$ cat config.mk
export PLATFORM = asap7
export DESIGN_NAME = level_gen_seq
export DESIGN_NICKNAME = d
export VERILOG_FILES = /design/src/rtl/level_gen_seq.sv
export SDC_FILE = /design/constraint.sdc
export NUM_CORES = 1
export LEC_CHECK = 0
export BUFFER_PORTS_ARGS = -buffer_cell BUFx3_ASAP7_75t_R
export CAP_MARGIN = 20
export CORE_ASPECT_RATIO = 0.75
export CORE_MARGIN = 0.5
export CORE_UTILIZATION = 35
export CORNER = BC
export DETAILED_ROUTE_END_ITERATION = 6
export PLACE_DENSITY = 0.69
export SYNTH_ARGS = -nofsm -noshare
export SYNTH_HDL_FRONTEND = slang
export SYNTH_SLANG_ARGS = --single-unit
$ cat constraint.sdc
# times in ps, capacitances in fF
create_clock -name sysclk -period 190 [get_ports sysclk]
set_input_delay 9.5 -clock sysclk [delete_from_list [all_inputs] [get_ports sysclk]]
set_output_delay 9.5 -clock sysclk [all_outputs]
set_load 1 [all_outputs]
$ cat src/rtl/level_gen_seq.sv
// Sequenced H/L level generator: outputs hold safe levels through a settle window, then drive
// masked-writable run levels. Optional parity output enabled by LEVEL_GEN_PARITY_EN.
module level_gen_seq #(
    parameter int                    CHANNELS      = 8,
    parameter int                    SETTLE_CYCLES = 16,
    parameter logic [CHANNELS-1:0]   SAFE_LEVELS   = {CHANNELS{1'b0}},
    parameter logic [CHANNELS-1:0]   ACTIVE_LEVELS = {CHANNELS{1'b1}}
) (
    input  logic                sysclk,
    input  logic                sys_rst,
    input  logic                safe_req,
    input  logic                reload,
    input  logic                wr_en,
    output logic                wr_rdy,
    input  logic [CHANNELS-1:0] wr_mask,
    input  logic [CHANNELS-1:0] wr_data,
    output logic [CHANNELS-1:0] lvl_out,
    output logic                settled
`ifdef LEVEL_GEN_PARITY_EN
    ,
    output logic                lvl_par
`endif
);

    localparam int CW = $clog2(SETTLE_CYCLES + 1);
    localparam logic [CW-1:0] CNT_LAST = CW'(SETTLE_CYCLES - 1);

    typedef enum logic [1:0] {
        ST_SETTLE = 2'd0,
        ST_RUN    = 2'd1,
        ST_SAFE   = 2'd2
    } state_t;

    state_t              state_q, state_d;
    logic [CW-1:0]       cnt_q, cnt_d;
    logic [CHANNELS-1:0] lvl_reg_q, lvl_reg_d;
    logic [CHANNELS-1:0] lvl_out_q, lvl_out_d;
    logic                settled_q, settled_d;

`ifdef LEVEL_GEN_PARITY_EN
    logic                lvl_par_q, lvl_par_d;

    function automatic logic parity_f(input logic [CHANNELS-1:0] v);
        return ^v;
    endfunction
`endif

    assign wr_rdy  = (state_q == ST_RUN);
    assign lvl_out = lvl_out_q;
    assign settled = settled_q;
`ifdef LEVEL_GEN_PARITY_EN
    assign lvl_par = lvl_par_q;
`endif

    // Next-state, level register update and registered-output preview
    always_comb begin
        state_d   = state_q;
        cnt_d     = cnt_q;
        lvl_reg_d = lvl_reg_q;

        // reload wins over a same-cycle write; writes outside RUN are dropped
        if (reload) begin
            lvl_reg_d = ACTIVE_LEVELS;
        end else if (wr_en && wr_rdy) begin
            lvl_reg_d = (lvl_reg_q & ~wr_mask) | (wr_data & wr_mask);
        end else begin
            lvl_reg_d = lvl_reg_q;
        end

        if (safe_req) begin
            state_d = ST_SAFE;
            cnt_d   = {CW{1'b0}};
        end else begin
            case (state_q)
                ST_SETTLE: begin
                    if (cnt_q == CNT_LAST) begin
                        state_d = ST_RUN;
                        cnt_d   = {CW{1'b0}};
                    end else begin
                        state_d = ST_SETTLE;
                        cnt_d   = cnt_q + CW'(1);
                    end
                end
                ST_RUN: begin
                    state_d = ST_RUN;
                    cnt_d   = {CW{1'b0}};
                end
                ST_SAFE: begin
                    state_d = ST_SETTLE;
                    cnt_d   = {CW{1'b0}};
                end
                default: begin
                    state_d = ST_SETTLE;
                    cnt_d   = {CW{1'b0}};
                end
            endcase
        end

        // Outputs follow the state being entered on this edge
        if (state_d == ST_RUN) begin
            lvl_out_d = lvl_reg_d;
            settled_d = 1'b1;
        end else begin
            lvl_out_d = SAFE_LEVELS;
            settled_d = 1'b0;
        end
`ifdef LEVEL_GEN_PARITY_EN
        lvl_par_d = parity_f(lvl_out_d);
`endif
    end

    // State, counter, level register and output registers
    always_ff @(posedge sysclk) begin
        if (sys_rst) begin
            state_q   <= ST_SETTLE;
            cnt_q     <= {CW{1'b0}};
            lvl_reg_q <= ACTIVE_LEVELS;
            lvl_out_q <= SAFE_LEVELS;
            settled_q <= 1'b0;
`ifdef LEVEL_GEN_PARITY_EN
            lvl_par_q <= 1'b0;
`endif
        end else begin
            state_q   <= state_d;
            cnt_q     <= cnt_d;
            lvl_reg_q <= lvl_reg_d;
            lvl_out_q <= lvl_out_d;
            settled_q <= settled_d;
`ifdef LEVEL_GEN_PARITY_EN
            lvl_par_q <= lvl_par_d;
`endif
        end
    end

endmodule

$ cat asap7_excerpts/config.mk
# Some lines of asap7/config.mk
# The design's config.mk overrides what is set with ?=.
export DONT_USE_CELLS          = *x1p*_ASAP7* *xp*_ASAP7*
export DONT_USE_CELLS          += SDF* ICG*
export IO_PLACER_H             ?= M4
export IO_PLACER_V             ?= M5
export MIN_ROUTING_LAYER       ?= M2
export MIN_CLK_ROUTING_LAYER   ?= M4
export MAX_ROUTING_LAYER       ?= M7
$ cat asap7_excerpts/tech.lef
# Some lines of asap7/lef/asap7_tech_1x_201209.lef
LAYER M1
  TYPE ROUTING ;
  DIRECTION VERTICAL ;
  PITCH 0.036 ;
  WIDTH 0.018 ;
END M1
LAYER M2
  TYPE ROUTING ;
  DIRECTION HORIZONTAL ;
  WIDTH 0.018 ;
  PITCH 0.045 0.036 ;
END M2
LAYER M3
  TYPE ROUTING ;
  DIRECTION VERTICAL ;
  PITCH 0.036 ;
  WIDTH 0.018 ;
END M3
LAYER M4
  TYPE ROUTING ;
  DIRECTION HORIZONTAL ;
  PITCH 0.048 ;
  WIDTH 0.024 ;
END M4
LAYER M5
  TYPE ROUTING ;
  DIRECTION VERTICAL ;
  PITCH 0.048 ;
  WIDTH 0.024 ;
END M5
LAYER M6
  TYPE ROUTING ;
  DIRECTION HORIZONTAL ;
  PITCH 0.064 ;
  WIDTH 0.032 ;
END M6
LAYER M7
  TYPE ROUTING ;
  DIRECTION VERTICAL ;
  PITCH 0.064 ;
  WIDTH 0.032 ;
  TYPE ROUTING ;
  DIRECTION VERTICAL ;
END M7
# Some lines of asap7/lef/asap7sc7p5t_28_R_1x_220121a.lef
SITE asap7sc7p5t
  CLASS CORE ;
  SIZE 0.054 BY 0.270 ;
END asap7sc7p5t
$ cat asap7_excerpts/setRC.tcl
# Some lines of asap7/setRC.tcl
# Resistance in kohm and capacitance in fF, per um of wire. Final timing uses extracted values instead.
set_layer_rc -layer M2 -resistance 4.62311E-02 -capacitance 1.84542E-01
set_layer_rc -layer M3 -resistance 3.63251E-02 -capacitance 1.53955E-01
set_layer_rc -layer M4 -resistance 2.03083E-02 -capacitance 1.89434E-01
set_layer_rc -layer M5 -resistance 1.93005E-02 -capacitance 1.71593E-01
set_layer_rc -layer M6 -resistance 1.18619E-02 -capacitance 1.76146E-01
set_layer_rc -layer M7 -resistance 1.25311E-02 -capacitance 1.47030E-01
set_wire_rc -signal -resistance 3.23151E-02 -capacitance 1.73323E-01
set_wire_rc -clock -resistance 5.13971E-02 -capacitance 1.44549E-01
$ cat asap7_excerpts/cells.lib
/* Parts of the Liberty data used for synthesis and timing (excerpt, values as in the source). It
   holds, for a selection of cell families, the type with the most total area after synthesis of run
   1. Some cells of the worst setup path after synthesis of run 1 are included. Some of that path's
   arcs have their delay table, with only the index points near the path's slews and loads. Where
   several tables fit an arc's edges, the slowest sets its delay; tables that set no delay on this
   path are left out. The other tables are samples, cut to their first index points. Units and
   nominal conditions, the same in each file, are given once. Other cells, attributes and tables are
   omitted. */
/* asap7/lib/NLDM/asap7sc7p5t_AO_RVT_FF_nldm_211120.lib.gz */
library (asap7sc7p5t_AO_RVT_FF_nldm_211120) {
  delay_model : table_lookup;
  capacitive_load_unit (1,ff);
  leakage_power_unit : "1pW";
  time_unit : "1ps";
  voltage_unit : "1V";
  nom_temperature : 0;
  nom_voltage : 0.77;
  operating_conditions (PVT_0P77V_0C) {
    process : 1;
    temperature : 0;
    voltage : 0.77;
  }
  lu_table_template (delay_template_7x7_x1) {
    variable_1 : input_net_transition;
    variable_2 : total_output_net_capacitance;
  }
  cell (AO211x2_ASAP7_75t_R) {
    area : 0.23328;
    leakage_power () {
      value : 124.736;
    }
    pin (Y) {
      direction : output;
      function : "(A1 * A2) + (B) + (C)";
    }
    pin (A1) {
      direction : input;
      capacitance : 0.99904;
    }
    pin (A2) {
      direction : input;
      capacitance : 0.946684;
    }
    pin (B) {
      direction : input;
      capacitance : 0.903784;
    }
    pin (C) {
      direction : input;
      capacitance : 0.944065;
    }
  }
  cell (AOI221x1_ASAP7_75t_R) {
    area : 0.20412;
    pin (Y) {
      direction : output;
      function : "(!A1 * !B1 * !C) + (!A1 * !B2 * !C) + (!A2 * !B1 * !C) + (!A2 * !B2 * !C)";
      timing () {
        related_pin : "A1";
        timing_sense : negative_unate;
        timing_type : combinational;
        when : "(A2 * B1 * !B2 * !C)";
        cell_rise (delay_template_7x7_x1) {
          index_1 ("10, 20");
          index_2 ("0.72, 1.44, 2.88");
          values ( \
            "11.2859, 14.1158, 19.6356", \
            "12.8534, 15.8894, 21.5012" \
          );
        }
      }
    }
    pin (A1) {
      direction : input;
      capacitance : 0.975663;
    }
    pin (A2) {
      direction : input;
      capacitance : 0.929709;
    }
    pin (B1) {
      direction : input;
      capacitance : 0.978058;
    }
    pin (B2) {
      direction : input;
      capacitance : 0.937198;
    }
    pin (C) {
      direction : input;
      capacitance : 0.953341;
    }
  }
}
/* asap7/lib/NLDM/asap7sc7p5t_INVBUF_RVT_FF_nldm_220122.lib.gz */
library (asap7sc7p5t_INVBUF_RVT_FF_nldm_211120) {
  lu_table_template (delay_template_7x7_x1) {
    variable_1 : input_net_transition;
    variable_2 : total_output_net_capacitance;
  }
  cell (BUFx6f_ASAP7_75t_R) {
    area : 0.1458;
    pin (Y) {
      direction : output;
      function : "A";
      timing () {
        related_pin : "A";
        timing_sense : positive_unate;
        timing_type : combinational;
        cell_fall (delay_template_7x7_x1) {
          index_1 ("10, 20");
          index_2 ("5.76, 11.52, 23.04");
          values ( \
            "14.9841, 17.745, 22.5971", \
            "18.0847, 20.795, 25.6444" \
          );
        }
      }
    }
    pin (A) {
      direction : input;
      capacitance : 1.33316;
    }
  }
  cell (INVx1_ASAP7_75t_R) {
    area : 0.04374;
    leakage_power () {
      value : 32.6162;
    }
    pin (Y) {
      direction : output;
      function : "!A";
    }
    pin (A) {
      direction : input;
      capacitance : 0.683716;
    }
  }
}
/* asap7/lib/NLDM/asap7sc7p5t_SIMPLE_RVT_FF_nldm_211120.lib.gz */
library (asap7sc7p5t_SIMPLE_RVT_FF_nldm_250407) {
  lu_table_template (delay_template_7x7) {
    variable_1 : input_net_transition;
    variable_2 : total_output_net_capacitance;
  }
  cell (AND5x1_ASAP7_75t_R) {
    area : 0.11664;
    cell_leakage_power : 56.8964;
    leakage_power () {
      value : 56.8964;
    }
    pin (Y) {
      direction : output;
      function : "(A * B * C * D * E)";
    }
    pin (A) {
      direction : input;
      capacitance : 0.565781;
    }
    pin (B) {
      direction : input;
      capacitance : 0.521039;
    }
    pin (C) {
      direction : input;
      capacitance : 0.519626;
    }
    pin (D) {
      direction : input;
      capacitance : 0.519304;
    }
    pin (E) {
      direction : input;
      capacitance : 0.560405;
    }
  }
  cell (OR5x1_ASAP7_75t_R) {
    area : 0.11664;
    pin (Y) {
      direction : output;
      function : "(A) + (B) + (C) + (D) + (E)";
      timing () {
        related_pin : "E";
        timing_sense : positive_unate;
        timing_type : combinational;
        cell_fall (delay_template_7x7) {
          index_1 ("10, 20, 40");
          index_2 ("0.72, 1.44");
          values ( \
            "32.3439, 35.5111", \
            "33.7983, 36.968", \
            "36.176, 39.3605" \
          );
        }
      }
    }
    pin (A) {
      direction : input;
      capacitance : 0.56734;
    }
    pin (B) {
      direction : input;
      capacitance : 0.522478;
    }
    pin (C) {
      direction : input;
      capacitance : 0.520474;
    }
    pin (D) {
      direction : input;
      capacitance : 0.52088;
    }
    pin (E) {
      direction : input;
      capacitance : 0.561649;
    }
  }
}
/* asap7/lib/NLDM/asap7sc7p5t_SEQ_RVT_FF_nldm_220123.lib */
library (asap7sc7p5t_SEQ_RVT_FF_nldm_220123) {
  lu_table_template (delay_template_7x7) {
    variable_1 : input_net_transition;
    variable_2 : total_output_net_capacitance;
  }
  power_lut_template (passive_power_template_7x1) {
    variable_1 : input_transition_time;
  }
  cell (DFFHQNx1_ASAP7_75t_R) {
    area : 0.2916;
    leakage_power () {
      value : 150.698;
    }
    pin (QN) {
      direction : output;
      function : "IQN";
      timing () {
        related_pin : "CLK";
        timing_sense : non_unate;
        timing_type : rising_edge;
        cell_fall (delay_template_7x7) {
          index_1 ("5, 10, 20");
          index_2 ("2.88, 5.76");
          values ( \
            "41.5655, 50.4255", \
            "43.095, 51.954", \
            "45.8049, 54.6668" \
          );
        }
      }
    }
    pin (CLK) {
      direction : input;
      capacitance : 0.52201;
      internal_power () {
        when : "(!D * !QN)";
        fall_power (passive_power_template_7x1) {
          index_1 ("5, 10, 20");
          values ( \
            "0.729938, 0.724046, 0.718802" \
          );
        }
      }
    }
    pin (D) {
      direction : input;
      capacitance : 0.62135;
    }
    ff (IQN,IQNN) {
      clocked_on : "CLK";
      next_state : "!D";
    }
  }
}
# The excerpt's cells in the synthesized netlist of run 1
[synth_cell_usage] cell_type="DFFHQNx1" count=23 area_um2=6.707
[synth_cell_usage] cell_type="AND5x1" count=16 area_um2=1.866
[synth_cell_usage] cell_type="AO211x2" count=8 area_um2=1.866
[synth_cell_usage] cell_type="AOI221x1" count=8 area_um2=1.633
[synth_cell_usage] cell_type="INVx1" count=30 area_um2=1.312
[synth_cell_usage] cell_type="BUFx6f" count=1 area_um2=0.146
[synth_cell_usage] cell_type="OR5x1" count=1 area_um2=0.117
[synth_cell_usage] cell_type="types not in the excerpt (14)" count=49 area_um2=4.491
[synth_cell_usage] cell_type="all cells" count=136 area_um2=18.138

# Slew, load and delay along the worst setup path after synthesis of run 1
# Ideal clock, no wire load.
[synth_launch] kind="flip-flop to flip-flop" launch_clock_arrival_ps=0.0
[synth_arcs] cell_type="DFFHQNx1" pins="CLK to QN" edge_in_out="rise to fall" input_transition_ps=0.0 load_fF=4.14 cell_delay_ps=43.9
[synth_arcs] cell_type="OR4x1" pins="B to Y" edge_in_out="fall to fall" input_transition_ps=30.6 load_fF=1.76 cell_delay_ps=32.9
[synth_arcs] cell_type="OR5x1" pins="E to Y" edge_in_out="fall to fall" input_transition_ps=15.6 load_fF=1.33 cell_delay_ps=35.8
[synth_arcs] cell_type="BUFx6f" pins="A to Y" edge_in_out="fall to fall" input_transition_ps=14.7 load_fF=8.85 cell_delay_ps=17.9
[synth_arcs] cell_type="AOI221x1" pins="A1 to Y" edge_in_out="fall to rise" input_transition_ps=11.1 load_fF=0.62 cell_delay_ps=11.1
[synth_capture] t_arrival_ps=141.6 required_ps=176.0 path_slack_ps=34.4

==> impl_metrics.env, run 1 <==
export IMPL_synth_net_count=157
export IMPL_yosys_most_used_dff="DFFHQNx1"
export IMPL_r2r_setup_slk_ps=6
export IMPL_synth_simple_gate_area_share_pct=30.5
export IMPL_maxClockFrequency_mhz=5450
export IMPL_synthesis_instances=136
export IMPL_routed_wl_um=392
export IMPL_dominant_combinational_cell_family_by_area_after_synthesis="simple AND/OR/NAND/NOR gates"
export IMPL_p_clk_share_pct=34.1
export IMPL_synth_xor_xnor_area_share_pct=0.884
export IMPL_clock_tree_htree_level_count=1
export IMPL_number_of_buffers_between_clock_root_and_the_deepest_sink=2
export IMPL_post_route_period_util_pct=96.6
export IMPL_period_needed_ps=184
export IMPL_critPathArrivalTime_ps=208
export IMPL_route_layer_m2_wl_um=170
export IMPL_worstReg2RegEnd="settled$_SDFF_PP0_"
export IMPL_avgViaCountPerCell=6.37
export IMPL_crit_required_ps=214
export IMPL_sw_frac_of_total_pct=23.9
export IMPL_number_of_buffers_created_by_cts=3
export IMPL_layout_drive_gt1_share_pct=40.9
export IMPL_syn_to_final_growth_pct=26.2
export IMPL_power_ir_vdd_worst_mv=5.13
export IMPL_status="complete, no violations"
export IMPL_switching_power_mw=0.0816
export IMPL_synth_top_cell_by_area="DFFHQNx1"
export IMPL_clkTransAtPathRegs_ps=29
export IMPL_route_detailed_wl_per_inst_um=1.78
export IMPL_clock_tree_from_tritoncts="built"
export IMPL_post_place_cells=204
export IMPL_synthesis_area_per_instance_um2=0.133
export IMPL_cp_startpoint="cnt_q[1]$_SDFF_PP0_"
export IMPL_start_util_pct=37.0
export IMPL_r2r_cells=3
export IMPL_worstHoldPathType="in -> reg"
export IMPL_power_sequential_fraction_pct=53.7
export IMPL_most_frequently_used_cell_type_in_the_post_synthesis_netlist="INVx1"
export IMPL_slew_violations=0
export IMPL_routed_wl_m3_um=180
export IMPL_pwr_share_comb_pct=12.2
export IMPL_synth_yosys_seq_area_share_pct=37.0
export IMPL_max_cap_violations=0
export IMPL_worst_hold_startpoint="wr_data[0]"
export IMPL_netlist_area_um2=18.1
export IMPL_power_leakage_nw=12.9
export IMPL_buffer_cell_driving_the_clock_tree_root="BUFx2"
export IMPL_grt_pass1_wl_um=645
export IMPL_timing_critical_path_slowest_stage_cell="OR5x1"
export IMPL_async_flop_share_pct=0
export IMPL_tightestPinTransition_ps=86.2
export IMPL_std_cell_rows=22
export IMPL_synth_compound_area_share_pct=19.9
export IMPL_finish_cell_count_without_fillers=220
export IMPL_area_share_of_fa_ha_maj_cells_after_synthesis_pct=0
export IMPL_worst_setup_path_type="reg -> reg"
export IMPL_timing_critical_path_cells="OR4x1 > OR5x1 > NAND2x1"
export IMPL_hold_viol=0
export IMPL_fin_setup_tns_ps=0
export IMPL_cpPeakStageDelay_ps=63
export IMPL_clock_skew_final_ps=2.59
export IMPL_whs_endpoint="lvl_reg_q[0]$_SDFF_PP1_"
export IMPL_cp_num_buf_inv=0
export IMPL_largest_net_degree_at_the_start_of_global_routing=19
export IMPL_dp_hpwl_um=269
export IMPL_globalplace_congestion=0.492
export IMPL_via_count=1401
export IMPL_fill_cells=251
export IMPL_yosys_warnings=1
export IMPL_first_iter_violations=15
export IMPL_vias_in_the_first_global_route=1388
export IMPL_core_region_area_um2=49.1
export IMPL_final_net_count=198
export IMPL_globalRouteTotalUtil_pct=7.74
export IMPL_die_width_um=9.31
export IMPL_yosysUniqueCellTypes=21
export IMPL_worstSetupEndpointType="flop"
export IMPL_ant_nets=0
export IMPL_slew_limit_headroom_pct=73.1
export IMPL_synth_ff_latch_count=23
export IMPL_crit_family="simple AND/OR/NAND/NOR gates"
export IMPL_power_per_cell_area_mw_per_mm2=14900
export IMPL_critical_path_reg2reg_startpoint="cnt_q[1]$_SDFF_PP0_"
export IMPL_grt_remaining_overflow=0
export IMPL_clock_sink_count=23
export IMPL_yosysTopAreaCellShare_pct=37.0
export IMPL_antennaDiodeCount=0
export IMPL_dr_wl_m4_um=34
export IMPL_drc_errors=0
export IMPL_floorplan_die_height_um=7.23
export IMPL_rsz_0062_raised_after_global_routing="no"
export IMPL_ios=31
export IMPL_drt_pass1_iter_count=3
export IMPL_io_buffers=30
export IMPL_cp_start_kind="flop"
export IMPL_critPathMaxFanout=9
export IMPL_hold_path_cell_count=3
export IMPL_internal_power_mw=0.259
export IMPL_synth_area_leaders="DFFHQNx1, AND5x1, AO211x2, AOI221x1, INVx1"
export IMPL_worst_skew_pair_late_latency_ps=36
export IMPL_synth_commonest_cells="INVx1, DFFHQNx1, AND5x1, AND2x2, OR4x1"
export IMPL_setup_violations_final=0
export IMPL_die_area_um2=67.4
## cells in the final DEF (no fill, tap or decap)
cell type	Yosys	final
AND2x2	10	10
AND3x1	3	3
AND4x1	1	1
AND4x2	2	2
AND5x1	16	16
AO211x2	8	8
AOI221x1	8	8
BUFx12	0	1
BUFx2	7	15
BUFx3	1	33
DFFHQNx1	23	23
INVx1	30	30
INVx3	1	1
NAND2x1	2	2
NOR2x1	8	8
OAI21x1	1	1
OR2x2	1	1
OR3x1	1	1
OR4x1	10	10
OR5x1	1	1
XOR2x2	1	1
## final cells by class
cell class | instances | area, um2 | area share (%)
multi-input cells | 73 | 9.30 | 40.6
inverters | 31 | 1.39 | 6.05
well taps | 44 | 1.28 | 5.61
flip-flops and latches | 23 | 6.71 | 29.3
repair buffers | 45 | 3.76 | 16.4
clock buffers | 4 | 0.452 | 1.97
## sequential cells by signal, indices dropped and copies added (netlist names)
name,flops
state_q,1
settled,1
cnt_q,5
lvl_reg_q,8
lvl_out,8
## power by group through the flow
| stage | clock network [mW] | logic [mW] | registers (mW) |
|---|---|---|---|
| after global placement | 0 | 0.0356 | 0.190 |
| after global routing | 0.121 | 0.0435 | 0.183 |
| after floorplan | 0 | 0.0171 | 0.190 |
| final | 0.116 | 0.0416 | 0.183 |
| after detailed placement | 0 | 0.0364 | 0.190 |
| after CTS | 0.116 | 0.0392 | 0.183 |
## how the worst max path moves through the flow
stage	slack (ps)	depth (start not counted)	endpoint
floorplan	34	4	lvl_out[0]$_SDFF_PP0_
global placement	20	3	settled$_SDFF_PP0_
detailed placement	15	3	settled$_SDFF_PP0_
CTS	9	3	settled$_SDFF_PP0_
global route	4	3	settled$_SDFF_PP0_
finish	6	3	settled$_SDFF_PP0_
## cells by family after synthesis
| group | count (synthesis) |
|---|---|
| compound gates | 17 |
| flops | 23 |
| simple gates | 55 |
| buf+inv | 40 |
| xor+xnor | 1 |
## metrics by stage
stage	setup slack (ps)	instance area (um2)	power (mW)	utilization [%]	hold slack, ps
2_1_floorplan	34.4	18.1	0.208	-	12.4
3_3_place_gp	19.9	21.6	0.226	43.9	26.5
3_5_place_dp	15.2	21.6	0.227	43.9	26.4
4_1_cts	8.70	22.5	0.338	45.8	0.104
5_1_grt	3.75	22.9	0.348	46.6	0.0170
6_report	6.37	22.9	0.341	46.6	0.996
## worst min-delay path, delay by kind of cell
family | cells | cell delay (ps)
AOI/OAI and AO/OA | 1 | 14
buffers and inverters | 1 | 10
and+or+nand+nor | 1 | 17
## routing by layer
layer	part of all wire, %	GRT usage [%]	up-vias
M1	-	-	569
M2	43	18.3	746
M3	46	15.1	73
M4	8.7	3.01	13
M5	1.5	1.00	0
M6	0	0	0
M7	0	0	-
## timing repair
| item | 4_1_cts | 5_1_grt |
|---|---|---|
| setup buffers | 0 | 0 |
| hold buffers | 6 | 6 |
| endpoints found under the hold margin | 4 | 5 |
| gates resized for setup | 0 | 0 |
Note: power is estimated with default switching activity, not from simulation.
==> run 2: changes to the inputs <==
Settings changed: CORE_MARGIN 0.5 to unset.
Clock period 190 ps to 220 ps, I/O delays scaled along.
==> run 2 against run 1 <==
Power shrank 15%. Non-clock buffer count is 4 lower. Clock-buffer cell count did not move. Register-to-register slack better by 30 ps. Setup slack gained 30 ps. Utilization down 0.62 points. Combinational power decreased by 20%. Sequential power decreased by 13%. Die area grew 26%. First-iteration DRC count grew 110%. Cell count is 1.8% lower. Global-route usage down 2.1 points.
==> impl_metrics.env, run 2 (synthesis gave the netlist of run 1 again) <==
export IMPL_sw_frac_of_total_pct=23.6
export IMPL_slew_limit_headroom_pct=74.3
export IMPL_final_design_area_no_fill_um2=22.6
export IMPL_buffer_cell_driving_the_clock_tree_root="BUFx2"
export IMPL_layout_common_cells="BUFx3, INVx1, DFFHQNx1"
export IMPL_crit_required_ps=245
export IMPL_clkTransAtPathRegs_ps=28
export IMPL_io_buffers=30
export IMPL_post_route_period_util_pct=83.6
export IMPL_post_cts_resized_instances=0
export IMPL_die_area_um2=84.9
export IMPL_via_count=1404
export IMPL_flip_flop_and_latch_area_um2=6.71
export IMPL_layout_commonest_cell="BUFx3"
export IMPL_power_ir_vdd_worst_mv=3.54
export IMPL_drc_errors=0
export IMPL_dp_hpwl_um=284
export IMPL_timing_critical_path_cells="OR4x1 > OR5x1 > NAND2x1"
export IMPL_timing_critical_path_slowest_stage_cell="OR5x1"
export IMPL_preCtsSetupSlack_ps=43.6
export IMPL_hold_viol=0
export IMPL_cpPeakStageDelay_ps=62
export IMPL_worstSetupEndpointType="flop"
export IMPL_route_layer_m2_wl_um=163
export IMPL_worstHoldPathType="in -> reg"
export IMPL_internal_power_mw=0.222
export IMPL_status="complete, no violations"
export IMPL_fill_cells=268
export IMPL_worst_skew_pair_late_latency_ps=36
export IMPL_tightestPinTransition_ps=82.3
export IMPL_slew_violations=0
export IMPL_rsz_0062_raised_after_global_routing="no"
export IMPL_pwr_share_comb_pct=11.4
export IMPL_finish_cell_count_without_fillers=216
export IMPL_std_cell_rows=22
export IMPL_vias_in_the_first_global_route=1308
export IMPL_avgViaCountPerCell=6.50
export IMPL_period_needed_ps=184
export IMPL_placedInstanceArea_um2=21.5
export IMPL_critPathArrivalTime_ps=209
export IMPL_globalplace_congestion=0.484
export IMPL_p_clk_share_pct=34.1
export IMPL_floorplan_die_height_um=8.23
export IMPL_first_iter_violations=32
export IMPL_largest_net_degree_at_the_start_of_global_routing=19
export IMPL_combined_area_of_the_multi_input_logic_cells_um2=9.30
export IMPL_maxClockFrequency_mhz=5440
export IMPL_power_sequential_fraction_pct=54.4
export IMPL_clock_tree_htree_level_count=1
export IMPL_switching_power_mw=0.0687
export IMPL_power_leakage_nw=12.7
export IMPL_core_region_area_um2=49.1
export IMPL_route_detailed_wl_per_inst_um=1.81
export IMPL_ios=31
export IMPL_routed_wl_um=390
export IMPL_routed_wl_m3_um=177
export IMPL_final_net_count=194
export IMPL_fin_setup_tns_ps=0
export IMPL_power_per_cell_area_mw_per_mm2=12900
export IMPL_clock_skew_final_ps=2.86
export IMPL_antennaDiodeCount=0
export IMPL_dr_wl_m4_um=35
export IMPL_drt_pass1_iter_count=2
export IMPL_grt_remaining_overflow=0
export IMPL_number_of_buffers_between_clock_root_and_the_deepest_sink=2
export IMPL_globalRouteTotalUtil_pct=5.68
export IMPL_cp_start_kind="flop"
export IMPL_crit_family="simple AND/OR/NAND/NOR gates"
export IMPL_layout_drive_gt1_share_pct=39.5
export IMPL_ant_nets=0
export IMPL_start_util_pct=37.0
export IMPL_worst_setup_path_type="reg -> reg"
export IMPL_clock_tree_from_tritoncts="built"
export IMPL_critPathMaxFanout=9
export IMPL_cp_num_buf_inv=0
export IMPL_highest_metal_layer_used_by_the_detailed_router="M5"
export IMPL_clock_sink_count=23
export IMPL_setup_violations_final=0
export IMPL_postLayoutSetupSlackWorst_ps=36.2
export IMPL_post_place_cells=203
export IMPL_max_cap_violations=0
export IMPL_number_of_buffers_created_by_cts=3
export IMPL_die_width_um=10.3
export IMPL_syn_to_final_growth_pct=24.5
export IMPL_grt_pass1_wl_um=608
export IMPL_totalPowerFinal_mw=0.291
-- run 2: cell count changes in the layout (fill, tap and decap cells not counted), sizes merged --
cell  delta
BUF      -4
-- run 2: final timing paths --
path                                     startpoint                 endpoint  slack (ps)  depth (start not counted)
worst max-delay path            cnt_q[0]$_SDFF_PP0_       settled$_SDFF_PP0_          36                          3
worst min-delay path                     wr_data[0]  lvl_reg_q[0]$_SDFF_PP1_           2                          3
worst max register to register  cnt_q[0]$_SDFF_PP0_       settled$_SDFF_PP0_          36                          3
worst min register to register  cnt_q[4]$_SDFF_PP0_      cnt_q[4]$_SDFF_PP0_          43                          2
-- run 2: power by group through the flow --
stage,registers (mW),clock network [mW],logic (mW)
6_report,0.159,0.0994,0.0333
4_1_cts,0.159,0.101,0.0314
3_3_place_gp,0.165,0,0.0297
5_1_grt,0.159,0.106,0.0349
2_1_floorplan,0.164,0,0.0148
3_5_place_dp,0.165,0,0.0302
-- run 2: final cells by class --
type / count / area share, %
Clock buffer: 4 / 2.00
Inverter: 31 / 6.13
Tap cell: 44 / 5.68
Timing Repair Buffer: 41 / 15.3
Sequential cell: 23 / 29.7
Multi-Input combinational cell: 73 / 41.2
-- run 2: worst reg2reg max path: cells and delay by family, from the launching register on --
kind	cells	stage delay, ps
AND/OR/NAND/NOR	3	120
flip-flops	1	53
-- run 2: routing by layer --
metal | track usage (%) | up-vias
M1 | - | 561
M2 | 12.7 | 742
M3 | 10.7 | 88
M4 | 2.66 | 13
M5 | 1.73 | 0
M6 | 0 | 0
M7 | 0 | -
-- run 2: what timing repair did --
action                                 in CTS  in global routing
hold buffers                                3                  6
endpoints found under the hold margin       1                  5
setup buffers                               0                  0
-- run 2: per-stage QoR --
step / utilization (%) / hold slack, ps
after floorplan: - / 13.9
final: 46.0 / 1.85
after global placement: 43.8 / 27.9
after CTS: 45.1 / 1.01
after detailed placement: 43.8 / 28.0
after global routing: 46.0 / 0.276
==> run 3: changes to the inputs <==
Clock period 220 ps to 170 ps, I/O delays scaled along.
==> run 3 against run 2 <==
Flip-flop and latch count is the same. Power grew 20%. Sequential power grew 28%. Critical path depth grew 1. Wire length shrank 1.3%. Non-clock buffer count grew 10. Clock skew grew 0.30 ps. Setup slack lost 28 ps. Die area is the same. Fmax grew 14%. Critical path type unchanged. Critical endpoint is now lvl_out[6]$_SDFF_PP0_. Largest cell class unchanged. Largest power group unchanged.
==> impl_metrics.env, run 3 (synthesis gave the netlist of run 1 again) <==
export IMPL_status="complete, no violations"
export IMPL_final_core_utilization_pct=47.3
export IMPL_start_util_pct=37.0
export IMPL_final_net_count=204
export IMPL_layout_commonest_cell="BUFx3"
export IMPL_grt_pass1_wl_um=623
export IMPL_slew_violations=0
export IMPL_timing_critical_path_slowest_stage_cell="DFFHQNx1"
export IMPL_first_iter_violations=16
export IMPL_post_place_cells=207
export IMPL_routed_wl_um=385
export IMPL_post_route_period_util_pct=95.1
export IMPL_via_count=1396
export IMPL_avgViaCountPerCell=6.18
export IMPL_worst_setup_path_type="reg -> reg"
export IMPL_timing_critical_path_cells="OR4x1 > OR5x1 > BUFx3 > AOI221x1"
export IMPL_tightestPinTransition_ps=64.2
export IMPL_critPathMaxFanout=9
export IMPL_drc_errors=0
export IMPL_io_buffers=30
export IMPL_clock_tree_from_tritoncts="built"
export IMPL_largest_net_degree_at_the_start_of_global_routing=19
export IMPL_power_per_cell_area_mw_per_mm2=15000
export IMPL_core_region_area_um2=49.1
export IMPL_cpPeakStageDelay_ps=47
export IMPL_finish_cell_count_without_fillers=226
export IMPL_worst_skew_pair_late_latency_ps=36
export IMPL_floorplan_die_height_um=8.23
export IMPL_vias_in_the_first_global_route=1411
export IMPL_slew_limit_headroom_pct=79.9
export IMPL_number_of_buffers_between_clock_root_and_the_deepest_sink=2
export IMPL_fin_setup_tns_ps=0
export IMPL_std_cell_rows=22
export IMPL_period_needed_ps=162
export IMPL_totalPowerFinal_mw=0.349
export IMPL_preCtsSetupSlack_ps=13.8
export IMPL_globalRouteTotalUtil_pct=5.72
export IMPL_post_cts_repair_setup_buffers=0
export IMPL_postLayoutSetupSlackWorst_ps=8.36
export IMPL_clock_tree_htree_level_count=1
export IMPL_layout_drive_gt1_share_pct=43.4
export IMPL_hold_viol=0
export IMPL_power_leakage_nw=13.2
export IMPL_rsz_0062_raised_after_global_routing="no"
export IMPL_grt_remaining_overflow=0
export IMPL_ant_nets=0
export IMPL_globalplace_congestion=0.481
export IMPL_final_design_area_no_fill_um2=23.2
export IMPL_drt_pass1_iter_count=4
export IMPL_worstHoldPathType="in -> reg"
export IMPL_layout_common_cells="BUFx3, INVx1, DFFHQNx1"
export IMPL_number_of_buffers_created_by_cts=3
export IMPL_cp_num_buf_inv=1
export IMPL_cp_start_kind="flop"
export IMPL_clkTransAtPathRegs_ps=30
export IMPL_setup_violations_final=0
export IMPL_dp_hpwl_um=282
export IMPL_crit_family="simple AND/OR/NAND/NOR gates"
export IMPL_die_width_um=10.3
export IMPL_antennaDiodeCount=0
export IMPL_fill_cells=265
export IMPL_route_detailed_wl_per_inst_um=1.70
export IMPL_syn_to_final_growth_pct=28.1
export IMPL_maxClockFrequency_mhz=6190
export IMPL_max_cap_violations=0
export IMPL_clock_sink_count=23
export IMPL_worstSetupEndpointType="flop"
export IMPL_critPathArrivalTime_ps=186
export IMPL_placedInstanceArea_um2=21.8
export IMPL_die_area_um2=84.9
export IMPL_crit_required_ps=195
export IMPL_buffer_cell_driving_the_clock_tree_root="BUFx2"
export IMPL_ios=31
export IMPL_power_ir_vdd_worst_mv=4.00
export IMPL_clock_skew_final_ps=3.16
export IMPL_holdWs_ps=0.00763
## run 3: metal layers
metal  GRT usage, %  wire, um
M6                0         0
M7                0         0
M3             11.0       173
M4             2.71        37
M5             1.47        11
M2             12.7       162
## run 3: worst paths after layout
check | depth (start not counted) | to | start | slack [ps]
min reg2reg | 2 | cnt_q[4]$_SDFF_PP0_ | cnt_q[4]$_SDFF_PP0_ | 43
max reg2reg | 4 | lvl_out[6]$_SDFF_PP0_ | cnt_q[2]$_SDFF_PP0_ | 8
max | 4 | lvl_out[6]$_SDFF_PP0_ | cnt_q[2]$_SDFF_PP0_ | 8
min | 3 | lvl_reg_q[2]$_SDFF_PP1_ | wr_mask[2] | 0.008
## run 3: power breakdown
group          switching (mW)  internal (mW)
Clock                  0.0638         0.0316
Sequential            0.00102          0.203
Combinational          0.0247         0.0245
## run 3: layout make-up
type / instances / area [um2] / area share (%)
inverter: 31 / 1.40 / 6.03
multi-input combinational: 73 / 9.30 / 40.1
timing repair buffer: 51 / 4.24 / 18.3
sequential: 23 / 6.71 / 28.9
tap: 44 / 1.28 / 5.52
clock buffer: 4 / 0.292 / 1.26
## run 3: worst min-delay path, stage by stage
cell and delay, ps:
BUFx3 11, AND5x1 18, AO211x2 13
## run 3: repair_timing
action / 4_1_cts / 5_1_grt
endpoints found under the setup margin: 0 / 1
endpoints found under the hold margin: 9 / 4
hold buffers: 11 / 4
gates resized for setup: 0 / 1
